### config.mk
export PLATFORM = asap7
export DESIGN_NAME = stack_arbiter_flat
export DESIGN_NICKNAME = d
export VERILOG_FILES = /design/src/rtl/stack_pkg.sv /design/src/rtl/stack_arbiter_if.sv /design/src/rtl/stack_arbiter_rr_picker.sv /design/src/rtl/stack_arbiter.sv /design/src/flat_wrapper.sv
export SDC_FILE = /design/constraint.sdc
export NUM_CORES = 1
export LEC_CHECK = 0
export ABC_AREA = 1
export BUFFER_PORTS_ARGS = -buffer_cell BUFx4_ASAP7_75t_R
export CAP_MARGIN = 30
export CORE_UTILIZATION = 57
export CORNER = TC
export CTS_CLUSTER_SIZE = 10
export DETAILED_ROUTE_END_ITERATION = 8
export PLACE_DENSITY = 0.94
export SETUP_SLACK_MARGIN = 15.0
export SLEW_MARGIN = 10
export SYNTH_ARGS = -nofsm -noshare
export SYNTH_HDL_FRONTEND = slang
export SYNTH_SLANG_ARGS = --single-unit
### constraint.sdc
# times in ps, capacitances in fF
create_clock -name clk -period 340 [get_ports clk]
set_input_delay 68 -clock clk [delete_from_list [all_inputs] [get_ports clk]]
set_output_delay 68 -clock clk [all_outputs]
set_load 2 [all_outputs]
### src/rtl/stack_pkg.sv
`default_nettype none
// +------------------------------------------------------------------+
// | stack_pkg : shared types and constants for the stack arbiter     |
// | Rev 1.0                                                          |
// +------------------------------------------------------------------+
package stack_pkg;

  typedef enum logic [1:0] {
    IDLE  = 2'd0,
    ISSUE = 2'd1,
    CAPT  = 2'd2,
    RESP  = 2'd3
  } state_e;

  localparam logic OP_PUSH = 1'b1;
  localparam logic OP_POP  = 1'b0;

  localparam int DEF_WIDTH = 8;
  localparam int DEF_DEPTH = 16;

  // Index width that stays legal for a single requester.
  function automatic int idx_width(input int n);
    return (n > 1) ? $clog2(n) : 1;
  endfunction

endpackage
`default_nettype wire

### src/rtl/stack_arbiter_if.sv
`default_nettype none
// +------------------------------------------------------------------+
// | stack_arbiter_if : requester handshake plus stack datapath bus   |
// | Rev 1.0                                                          |
// +------------------------------------------------------------------+
interface stack_arbiter_if
  import stack_pkg::*;
#(
  parameter int N_REQ = 2,
  parameter int WIDTH = DEF_WIDTH,
  parameter int DEPTH = DEF_DEPTH
);
  localparam int CW = $clog2(DEPTH + 1);

  logic [N_REQ-1:0]       req;
  logic [N_REQ-1:0]       op;
  logic [N_REQ*WIDTH-1:0] wdata;
  logic [N_REQ-1:0]       ack;
  logic                   err;
  logic [WIDTH-1:0]       rdata;
  logic [CW-1:0]          level;
  logic                   busy;
  logic                   stk_push;
  logic                   stk_pop;
  logic [WIDTH-1:0]       stk_data_in;
  logic [WIDTH-1:0]       stk_data_out;
  logic                   stk_empty;

  // Master is the environment: requesters plus the stack itself.
  modport master (
    output req, op, wdata, stk_data_out, stk_empty,
    input  ack, err, rdata, level, busy, stk_push, stk_pop, stk_data_in
  );

  modport slave (
    input  req, op, wdata, stk_data_out, stk_empty,
    output ack, err, rdata, level, busy, stk_push, stk_pop, stk_data_in
  );

endinterface
`default_nettype wire

### src/rtl/stack_arbiter_rr_picker.sv
`default_nettype none
// +------------------------------------------------------------------+
// | rr_picker : combinational round-robin select, first set request  |
// | at or after ptr_i, wrapping. Rev 1.0                             |
// +------------------------------------------------------------------+
module rr_picker
  import stack_pkg::*;
#(
  parameter int N = 2,
  localparam int IW = idx_width(N)
) (
  input  logic [N-1:0]  req_i,
  input  logic [IW-1:0] ptr_i,
  output logic [N-1:0]  gnt_o,
  output logic [IW-1:0] idx_o,
  output logic          valid_o
);

  logic [IW-1:0] cand;

  always_comb begin
    gnt_o   = '0;
    idx_o   = '0;
    valid_o = 1'b0;
    cand    = '0;
    for (int k = 0; k < N; k++) begin
      cand = IW'((int'(ptr_i) + k) % N);
      if (!valid_o && req_i[cand]) begin
        valid_o     = 1'b1;
        idx_o       = cand;
        gnt_o[cand] = 1'b1;
      end
    end
  end

endmodule
`default_nettype wire

### src/rtl/stack_arbiter.sv
`default_nettype none
// +------------------------------------------------------------------+
// | stack_arbiter : round-robin sharing of one stack between N_REQ   |
// | push/pop requesters with occupancy tracking. Rev 1.0             |
// +------------------------------------------------------------------+
module stack_arbiter
  import stack_pkg::*;
#(
  parameter int N_REQ = 2,
  parameter int WIDTH = DEF_WIDTH,
  parameter int DEPTH = DEF_DEPTH
) (
  input  logic           clk,
  input  logic           reset,
  stack_arbiter_if.slave bus
);

  localparam int CW = $clog2(DEPTH + 1);
  localparam int IW = idx_width(N_REQ);
  localparam logic [CW-1:0] C_FULL = CW'(DEPTH);

  state_e           state_q;
  logic [IW-1:0]    rr_ptr_q, rr_ptr_d;
  logic [IW-1:0]    gnt_id_q;
  logic [N_REQ-1:0] gnt_oh_q;
  logic             gnt_op_q;
  logic             err_q;
  logic [N_REQ-1:0] ack_q;
  logic             err_out_q;
  logic [WIDTH-1:0] rdata_q;
  logic [CW-1:0]    level_q;
  logic             busy_q;
  logic             push_q;
  logic             pop_q;
  logic [WIDTH-1:0] din_q;

  logic [N_REQ-1:0] pick_gnt;
  logic [IW-1:0]    pick_idx;
  logic             pick_valid;
  logic             pick_op;
  logic             full;
  logic             no_data;
  logic [WIDTH-1:0] wdata_a [N_REQ];

  for (genvar i = 0; i < N_REQ; i++) begin : g_unpack
    assign wdata_a[i] = bus.wdata[i*WIDTH +: WIDTH];
  end

  rr_picker #(.N(N_REQ)) u_picker (
    .req_i   (bus.req),
    .ptr_i   (rr_ptr_q),
    .gnt_o   (pick_gnt),
    .idx_o   (pick_idx),
    .valid_o (pick_valid)
  );

  assign pick_op  = bus.op[pick_idx];
  assign full     = (level_q == C_FULL);
  assign no_data  = (level_q == '0) || bus.stk_empty;
  assign rr_ptr_d = (gnt_id_q == IW'(N_REQ - 1)) ? '0 : gnt_id_q + IW'(1);

  // The push/pop decision is taken on the grant edge so the registered
  // strobe is on the stack bus exactly during the ISSUE cycle.
  always_ff @(posedge clk) begin
    if (reset) begin
      state_q   <= IDLE;
      rr_ptr_q  <= '0;
      gnt_id_q  <= '0;
      gnt_oh_q  <= '0;
      gnt_op_q  <= OP_POP;
      err_q     <= 1'b0;
      ack_q     <= '0;
      err_out_q <= 1'b0;
      rdata_q   <= '0;
      level_q   <= '0;
      busy_q    <= 1'b0;
      push_q    <= 1'b0;
      pop_q     <= 1'b0;
      din_q     <= '0;
    end else begin
      ack_q     <= '0;
      err_out_q <= 1'b0;
      push_q    <= 1'b0;
      pop_q     <= 1'b0;
      case (state_q)
        IDLE: begin
          if (pick_valid) begin
            gnt_id_q <= pick_idx;
            gnt_oh_q <= pick_gnt;
            gnt_op_q <= pick_op;
            busy_q   <= 1'b1;
            state_q  <= ISSUE;
            if (pick_op == OP_PUSH) begin
              err_q  <= full;
              push_q <= !full;
              if (!full) din_q <= wdata_a[pick_idx];
            end else begin
              err_q <= no_data;
              pop_q <= !no_data;
            end
          end
        end
        ISSUE: begin
          if (!err_q) begin
            level_q <= (gnt_op_q == OP_PUSH) ? level_q + CW'(1) : level_q - CW'(1);
          end
          if (!err_q && gnt_op_q == OP_POP) begin
            state_q <= CAPT;
          end else begin
            state_q   <= RESP;
            ack_q     <= gnt_oh_q;
            err_out_q <= err_q;
          end
        end
        CAPT: begin
          rdata_q <= bus.stk_data_out;
          ack_q   <= gnt_oh_q;
          state_q <= RESP;
        end
        RESP: begin
          rr_ptr_q <= rr_ptr_d;
          busy_q   <= 1'b0;
          state_q  <= IDLE;
        end
        default: begin
          busy_q  <= 1'b0;
          state_q <= IDLE;
        end
      endcase
    end
  end

  assign bus.ack         = ack_q;
  assign bus.err         = err_out_q;
  assign bus.rdata       = rdata_q;
  assign bus.level       = level_q;
  assign bus.busy        = busy_q;
  assign bus.stk_push    = push_q;
  assign bus.stk_pop     = pop_q;
  assign bus.stk_data_in = din_q;

endmodule
`default_nettype wire

### src/flat_wrapper.sv
// flat-port wrapper written by rule: the top's interface ports become plain ports
module stack_arbiter_flat import stack_pkg::*;
#(
  parameter int N_REQ = 2,
  parameter int WIDTH = DEF_WIDTH,
  parameter int DEPTH = DEF_DEPTH
)
  (clk, reset, bus_req, bus_op, bus_wdata, bus_stk_data_out, bus_stk_empty, bus_ack, bus_err, bus_rdata, bus_level, bus_busy, bus_stk_push, bus_stk_pop, bus_stk_data_in);
  stack_arbiter_if #(.N_REQ(N_REQ), .WIDTH(WIDTH), .DEPTH(DEPTH)) bus_i ();
  input  logic clk;
  input  logic reset;
  input wire logic [$bits(bus_i.req)-1:0] bus_req;
  input wire logic [$bits(bus_i.op)-1:0] bus_op;
  input wire logic [$bits(bus_i.wdata)-1:0] bus_wdata;
  input wire logic [$bits(bus_i.stk_data_out)-1:0] bus_stk_data_out;
  input wire logic [$bits(bus_i.stk_empty)-1:0] bus_stk_empty;
  output wire logic [$bits(bus_i.ack)-1:0] bus_ack;
  output wire logic [$bits(bus_i.err)-1:0] bus_err;
  output wire logic [$bits(bus_i.rdata)-1:0] bus_rdata;
  output wire logic [$bits(bus_i.level)-1:0] bus_level;
  output wire logic [$bits(bus_i.busy)-1:0] bus_busy;
  output wire logic [$bits(bus_i.stk_push)-1:0] bus_stk_push;
  output wire logic [$bits(bus_i.stk_pop)-1:0] bus_stk_pop;
  output wire logic [$bits(bus_i.stk_data_in)-1:0] bus_stk_data_in;
  assign bus_i.req = bus_req;
  assign bus_i.op = bus_op;
  assign bus_i.wdata = bus_wdata;
  assign bus_i.stk_data_out = bus_stk_data_out;
  assign bus_i.stk_empty = bus_stk_empty;
  assign bus_ack = bus_i.ack;
  assign bus_err = bus_i.err;
  assign bus_rdata = bus_i.rdata;
  assign bus_level = bus_i.level;
  assign bus_busy = bus_i.busy;
  assign bus_stk_push = bus_i.stk_push;
  assign bus_stk_pop = bus_i.stk_pop;
  assign bus_stk_data_in = bus_i.stk_data_in;
  stack_arbiter #(.N_REQ(N_REQ), .WIDTH(WIDTH), .DEPTH(DEPTH)) u_core (.clk(clk), .reset(reset), .bus(bus_i));
endmodule
==> run metrics, run 1 <==
Resized cells post-CTS 0; outcome finished clean; dominant synthesized flop cell DFFHQNx1; CTS Buf Count 5; RSZ-0062 raised after global routing false; hpwl dp approximately 370 um; VDD IR-drop max approximately 2.7 mV; final hold vios 0; Leak Pwr 29.8 nW; combinational fraction of design power 39.2%; ant diodes 0; Initial Utilization between 50% and 60%; Seq/Total Area, Yosys between 30% and 40%; Clk pin slew, worst setup/hold paths between 30 and 40 ps; Cells after Synth around 220; clock share of power around a fifth; NetSw 0.130 mW; synth cell count leaders 49 x INVx1, 34 x DFFHQNx1, 22 x NAND2x1, 19 x OAI21x1, 16 x NAND3x1; vias per cell about 5.8; pin count of the biggest net entering global routing 19; crit path time final approximately 260 ps; vias in the first global route 1849; post-CTS setup repair buffer count 0; power density over cell area 10900 mW/mm^2; register area between 9 and 10 um^2; final setup violation count 0; Vias around 1.9k; part of the power in registers between 40% and 50%; Max Cap Violations 0; Net Sw Frac between 30% and 40%; GRT Util Overall 8.01%; HP Class input port to flop; synthesized cell area approximately 27 um^2; crit path capture type flop; area delta synth->final 25.6%; H-tree levels 2; Initial DRC Count 52; fillcell total between 200 and 250; Critical Path RT 377 ps; Final period util 77.5%; crit path max fanout 11; Worst Skew between 4 and 5 ps; I/O Buffers between 50 and 60; Clock Sinks 34; Total Wirelength 470 um; crit path kind flop to flop; post-synthesis cell type count 28; Die ar. 79.9 um^2; nets 304; core box area 46.3 um^2; Synth Warn # 1; CP Launch Type flop; Async SR Flop Fraction 0%; Worst Setup Slack, final 76.3 ps; num ports 58; number of iterations in the first detailed-routing pass 4; CTS tree done; most common cell in the netlist INVx1; Slew HR 57.4%; Net Count, Synth about 250; post-cts hold buffer count 0; arrival time at the worst endpoint 301 ps; Final TNS setup 0 ps; Synth Register Bits 34; Final ANT Viol Nets 0; Die Ht 8.94 um; aggregate global routing overflow 0; largest cells by area after synthesis DFFHQNx1 36%, NAND3x1 9.4%, OAI21x1 8.1%, INVx1 7.8%, NAND2x1 7.0%; design internal power 0.247 mW; Place WS 56.1 ps; top-area cell type share of the netlist area between 30% and 40%; Max Slew Vio Count 0; Rows 25; Multi-input gate area ~14 um^2; wire length per cell 1.46 um; share of cells above drive strength 1 33.3%; largest area contributor in the netlist DFFHQNx1; Root Buffer BUFx2; fmax 3790 MHz; mean post-synth cell area 0.126 um^2; clock insertion delay at the later pin of the skew report around 52 ps; Longest Clk Path Bufs 2; first-pass GRT wire length 813 um; DRC viols 0; Slew @ Worst Pin 136 ps; gpl congestion around 0.5; Die Wd 8.94 um
## flip-flops by register name (all words and copies together) (netlist names), 2 cells and up
| register | count |
|---|---|
| u_core.bus.ack | 2 |
| u_core.bus.level | 5 |
| u_core.bus.rdata | 8 |
| u_core.bus.stk_data_in | 8 |
| u_core.gnt_oh_q | 2 |
| u_core.state_q | 2 |
## metrics by stage
step | util [%] | hold WS (ps) | power (mW) | instances | instance area [um^2]
final | 74.4 | 43.6 | 0.377 | 323 | 34.4
after global routing | 74.4 | 40.2 | 0.390 | 323 | 34.4
after CTS | 74.4 | 42.0 | 0.378 | 323 | 34.4
after detailed placement | 72.8 | 57.7 | 0.308 | 315 | 33.7
after global placement | 72.8 | 57.0 | 0.307 | 315 | 33.7
after floorplan | - | 55.4 | 0.274 | 217 | 27.4
## placed cells by master, fill, tap and decap left out, types with 2 or more instances in the layout
cell type  count
BUFx4         57
INVx1         49
DFFHQNx1      34
NAND2x1       22
OAI21x1       19
NAND3x1       16
AOI21x1       14
OA211x2        9
AO21x1         8
AND3x1         7
BUFx2          6
NOR2x1         4
AND2x2         4
XNOR2x2        3
AO22x1         3
INVx2          2
XOR2x2         2
OR3x1          2
OA21x2         2
## routing by layer
layer | track usage, % | wire length, um | vias to the layer above
M6 | 0 | 0 | 0
M5 | 3.35 | 22 | 0
M3 | 14.2 | 211 | 96
M4 | 4.20 | 52 | 27
M1 | - | - | 795
M7 | 0 | 0 | -
M2 | 17.7 | 184 | 966
## cell families (layout without fill, tap and decap cells)
logic type      count (synthesis)  after routing  synth area share [%]
compound gates                 56             56                  23.2
simple gates                   60             60                  24.7
flops                          34             34                  36.2
fa+ha+maj                       1              1                 0.744
xor+xnor                        5              5                  2.92
buf+inv                        61            117                  12.3
## critical path: stages, from the launching register on
cell	delay (ps)
DFFHQNx1	71
NAND2x2	37
AOI21x1	26
INVx1	19
AOI21x1	59
NAND3x1	19
AOI21x1	15
## power groups by stage
| stage | Combinational, mW | Clock [mW] | Sequential [mW] |
|---|---|---|---|
| floorplan | 0.116 | 0 | 0.158 |
| global placement | 0.147 | 0 | 0.160 |
| detailed placement | 0.148 | 0 | 0.160 |
| CTS | 0.148 | 0.0750 | 0.155 |
| global route | 0.155 | 0.0793 | 0.156 |
| finish | 0.148 | 0.0742 | 0.155 |
## cell type report
class | count | share of cell area, %
repair buffers | 58 | 17.1
well taps | 50 | 4.23
multi-input cells | 122 | 41.1
flip-flops and latches | 34 | 28.8
clock buffers | 8 | 2.20
inverters | 51 | 6.56
## worst paths after layout
check	from	endpoint	slack [ps]	cells past startpoint
worst max-delay path	u_core.rr_ptr_q	u_core.bus.stk_data_in[4]	76	6
worst min-delay path	reset	u_core.bus.stk_data_in[1]	44	2
worst max register to register	u_core.rr_ptr_q	u_core.bus.stk_data_in[4]	76	6
worst min register to register	u_core.bus.level[1]	u_core.bus.level[1]	56	1
Power figures use the tool's default switching activity.
==> run 2: changes to the inputs <==
--- a/config.mk
+++ b/config.mk
@@ -8,11 +8,11 @@
 export ABC_AREA = 1
 export BUFFER_PORTS_ARGS = -buffer_cell BUFx4_ASAP7_75t_R
 export CAP_MARGIN = 30
-export CORE_UTILIZATION = 57
+export CORE_UTILIZATION = 48
 export CORNER = TC
 export CTS_CLUSTER_SIZE = 10
 export DETAILED_ROUTE_END_ITERATION = 8
-export PLACE_DENSITY = 0.94
+export PLACE_DENSITY = 0.85
 export SETUP_SLACK_MARGIN = 15.0
 export SLEW_MARGIN = 10
 export SYNTH_ARGS = -nofsm -noshare
==> constraint.sdc (replaced) <==
# times in ps, capacitances in fF
create_clock -name clk -period 240 [get_ports clk]
set_input_delay 48 -clock clk [delete_from_list [all_inputs] [get_ports clk]]
set_output_delay 48 -clock clk [all_outputs]
set_load 2 [all_outputs]
==> run metrics, run 2 (synthesis gave the netlist of run 1 again) <==
outcome finished clean; num ports 58; gpl congestion about 0.5; aggregate global routing overflow 0; pin count of the biggest net entering global routing 17; worst hold slack 25.6 ps; Final period util between 90% and 100%; design area 36.5 um^2; crit path max fanout 4; Worst Setup Slack, final 13.5 ps; I/O Buffers 57; origin of the worst setup path u_core.bus.level[0]; crit path capture type output port; hpwl dp about 380 um; crit path kind flop to output port; Rows 27; vias in the first global route roughly 2k; area delta synth->final 33.2%; final setup violation count 0; Slew @ Worst Pin 64.8 ps; Final Power 0.546 mW; most common cell after layout, fill and taps aside BUFx4; Slew HR 79.8%; Vias 1960; Final TNS setup 0 ps; GRT Util Overall 7.04%; DRC viols 0; ant diodes 0; fmax 4420 MHz; Max Slew Vio Count 0; share of cells above drive strength 1 39.0%; Multi-input gate area 14.3 um^2; arrival time at the worst endpoint 178 ps; register area about 9.9 um^2; CTS Buf Count 5; most frequent cells in the layout 57 x BUFx4, 47 x INVx1, 34 x DFFHQNx1; RSZ-0062 raised after global routing true; vias per cell 5.62; Initial Utilization 50.1%; Max Cap Violations 0; clock insertion delay at the later pin of the skew report 51 ps; Cells after DPL 329; placed cell area 34.7 um^2; wire length per cell roughly 1.4 um; number of iterations in the first detailed-routing pass 3; post-layout util 66.8%; Critical Path RT 192 ps; HP Class input port to flop; fillcell total 278; Final ANT Viol Nets 0; non-filler instance count after layout 349; Longest Clk Path Bufs 2; VDD IR-drop max around 3 mV; power density over cell area 15000 mW/mm^2; core box area 54.7 um^2; Clock Sinks 34; Hold Startpoint bus_stk_empty; Place WS 15.2 ps; RR Startpoint u_core.rr_ptr_q; Die ar. 91.4 um^2; Worst Skew between 4 and 5 ps; H-tree levels 2; nets between 300 and 400; final hold vios 0; Root Buffer BUFx2; Clk pin slew, worst setup/hold paths 32 ps; CP Launch Type flop; CTS tree done; Total Wirelength 481 um; Die Wd 9.56 um; Initial DRC Count 19; Leak Pwr 32.8 nW; first-pass GRT wire length just over 800 um; crit path time final 226 ps; Die Ht 9.56 um; post-cts hold buffer count 0
[run 2: critical path, stage by stage, from the launching register on]
cell	delay (ps)
DFFHQNx1	63
INVx2	14
BUFx3	23
BUFx4	28
[run 2: path summary, 6_finish.rpt]
check	to	slack, ps	cells past startpoint
worst max-delay path	bus_level[0]	14	3
worst min-delay path	u_core.err_q	26	3
worst max register to register	u_core.bus.stk_data_in[7]	23	7
worst min register to register	u_core.bus.ack[0]	56	2
[run 2: final cells by class]
cell class / instances / area share, %
repair buffers: 79 / 21.5
inverters: 51 / 6.26
clock inverters: 1 / 0.200
well taps: 54 / 4.31
clock buffers: 7 / 1.40
multi-input cells: 123 / 39.2
flip-flops and latches: 34 / 27.1
[run 2: power breakdown]
| part | leakage [nW] | internal, mW | switching, mW | total, mW |
|---|---|---|---|---|
| logic | 24.6 | 0.121 | 0.123 | 0.244 |
| registers | 7.59 | 0.202 | 0.0136 | 0.215 |
| clock network | 0.554 | 0.0311 | 0.0561 | 0.0871 |
| total | 32.8 | 0.354 | 0.192 | 0.546 |
[run 2: per-layer routing]
layer / routed length, um / global-route usage [%]
M2: 169 / 14.0
M4: 69 / 5.01
M5: 19 / 2.26
M6: 0 / 0
M7: 0 / 0
M3: 223 / 13.2
[run 2: what timing repair did]
item | CTS | global route
resized for setup | 0 | 3
gates cloned | 1 | 0
setup buffers | 3 | 8
setup endpoints to repair | 6 | 13
pin swaps | 0 | 3
==> run 3: changes to the inputs <==
--- a/config.mk
+++ b/config.mk
@@ -12,9 +12,12 @@
 export CORNER = TC
 export CTS_CLUSTER_SIZE = 10
 export DETAILED_ROUTE_END_ITERATION = 8
-export PLACE_DENSITY = 0.85
+export PLACE_DENSITY = 0.86
 export SETUP_SLACK_MARGIN = 15.0
+export SKIP_LAST_GASP = 1
 export SLEW_MARGIN = 10
 export SYNTH_ARGS = -nofsm -noshare
 export SYNTH_HDL_FRONTEND = slang
+export SYNTH_HIERARCHICAL = 1
+export SYNTH_MINIMUM_KEEP_SIZE = 0
 export SYNTH_SLANG_ARGS = --single-unit
==> run metrics, run 3 <==
crit path time final 232 ps; M3 routed WL 240 um; most frequent cells in the layout 56 x BUFx4, 41 x INVx1, 35 x DFFHQNx1; gpl congestion around 0.5; Net Count, Synth about 260; crit path capture type flop; worst hold stages 3; Seq/Total Area, Yosys between 30% and 40%; Final ANT Viol Nets 0; largest area contributor in the netlist DFFHQNx1; Vias 2041; vias per cell 5.65; Leak Pwr 35.6 nW; Max Cap Violations 0; top-area cell type share of the netlist area between 30% and 40%; share of cells above drive strength 1 44.0%; most common cell after layout, fill and taps aside BUFx4; Critical Path RT 277 ps; wl on M2 185 um; r2r endpoint u_core/bus.stk_data_in[0]; Die Ht 9.46 um; Final Power roughly 0.56 mW; Slew HR 77.6%; Die ar. 89.4 um^2; HP Class input port to flop; fillcell total ~280; worst reg2reg setup slack 8 ps; synth cell count leaders 46 x INVx1, 35 x DFFHQNx1, 31 x NAND2x1, 19 x AOI21x1, 16 x AO21x1; fmax 4300 MHz; worst reg-to-reg path cell count 9; post-synthesis cell type count 23; crit path kind flop to flop; Hold Startpoint bus_stk_empty; Synth Register Bits 35; ant diodes 0; Total Wirelength 504 um; mean post-synth cell area 0.119 um^2; number of iterations in the first detailed-routing pass 4; power density over cell area 15100 mW/mm^2; Clk pin slew, worst setup/hold paths 35 ps; CP Launch Type flop; top layer in use M5; Initial Utilization 49.5%; DRC viols 0; H-tree levels 2; aggregate global routing overflow 0; core box area around 54 um^2; area delta synth->final 38.5%; Worst Skew around 4.9 ps; CTS tree done; VDD IR-drop max 3.59 mV; clock insertion delay at the later pin of the skew report 52 ps; Slew @ Worst Pin 71.7 ps; Initial DRC Count 15; Longest Clk Path Bufs 2; dominant synthesized flop cell DFFHQNx1; final hold vios 0; pin count of the biggest net entering global routing 18; num ports 58; I/O Buffers 57; origin of the worst setup path u_core/rr_ptr_q; GRT Util Overall 7.32%; vias in the first global route approximately 2.0k; RR Startpoint u_core/rr_ptr_q; Synth Warn # 34; first-pass GRT wire length 851 um; final setup violation count 0; Max Slew Vio Count 0; most common cell in the netlist INVx1; largest cells by area after synthesis DFFHQNx1 38%, NAND2x1 10%, AOI21x1 8.3%, INVx1 7.5%, OAI21x1 5.7%; crit path max fanout 5; M4 wire length 54 um; nets 338; worst hold slack 28.0 ps; Die Wd 9.46 um; Cells after Synth about 220; hpwl dp 388 um; Critical Path End u_core/bus.stk_data_in[0]; RSZ-0062 raised after global routing true; Async SR Flop Fraction 0%; Root Buffer BUFx2; Final period util a little over nine tenths; arrival time at the worst endpoint 269 ps; outcome finished clean; Clock Sinks 35; CTS Buf Count 5; wire length per cell 1.40 um; synthesized cell area 26.7 um^2; Rows 27
run 3: cell families (layout without fill, tap and decap cells):
group,after synthesis,in the layout,synth area share (%)
xor gates and xnor gates,4,4,2.40
and+or+nand+nor,64,65,21.6
adders and majority gates,1,1,0.765
DFF,35,35,38.2
buffers and inverters,56,138,11.1
AOI/OAI and AO/OA,64,64,25.9
run 3: power by group:
group / internal, mW / switching [mW] / total, mW
sequential: 0.201 / 0.0131 / 0.214
clock: 0.0734 / 0.0595 / 0.133
combinational: 0.107 / 0.104 / 0.211
run 3: worst min-delay path by stage:
stage	endpoint
after CTS	u_core/bus.stk_pop
after global placement	u_core/gnt_id_q
after floorplan	u_core/gnt_id_q
after global routing	u_core/bus.rdata[7]
after detailed placement	u_core/gnt_id_q
final	u_core/bus.stk_pop
run 3: what timing repair did:
action / 4_1_cts / 5_1_grt
gates resized for setup: 4 / 5
endpoints found under the setup margin: 15 / 17
hold buffers: 0 / 0
setup buffers: 6 / 4
cloned: 1 / 0
pin swaps: 9 / 5
run 3: worst max-delay path, cell delays in order (launching register included):
cell and delay [ps]:
DFFHQNx1 60, INVx2 12, INVx2 8, AOI21x1 19, NAND2x1 20, OAI21x1 19, NAND2x2 27, BUFx6f 27
OAI21x1 12, AOI21x1 13
run 3: final cells by class:
cell class	count	area, um^2	share of cell area [%]
multi-input cells	134	13.7	37.1
flip-flops and latches	35	10.2	27.6
repair buffers	82	8.25	22.3
inverters	48	2.23	6.03
well taps	54	1.57	4.26
clock buffers	8	0.977	2.64
run 3: through the flow:
stage | utilization (%) | setup slack (ps) | setup TNS, ps | cell area, um^2 | instances
after floorplan | - | -10.2 | -89.4 | 26.7 | 224
after global placement | 64.5 | 1.28 | 0 | 34.8 | 342
after detailed placement | 64.5 | -3.64 | -20.6 | 34.8 | 342
after CTS | 67.7 | 8.82 | 0 | 36.5 | 357
after global routing | 68.6 | 0.319 | 0 | 37.0 | 361
final | 68.6 | 7.52 | 0 | 37.0 | 361
run 3: per-layer routing:
layer  track usage (%)  vias to the layer above
M2                14.6                     1046
M4                4.02                       27
M5                2.42                        0
M7                   0                        -
M1                   -                      861
M3                14.7                      107
M6                   0                        0
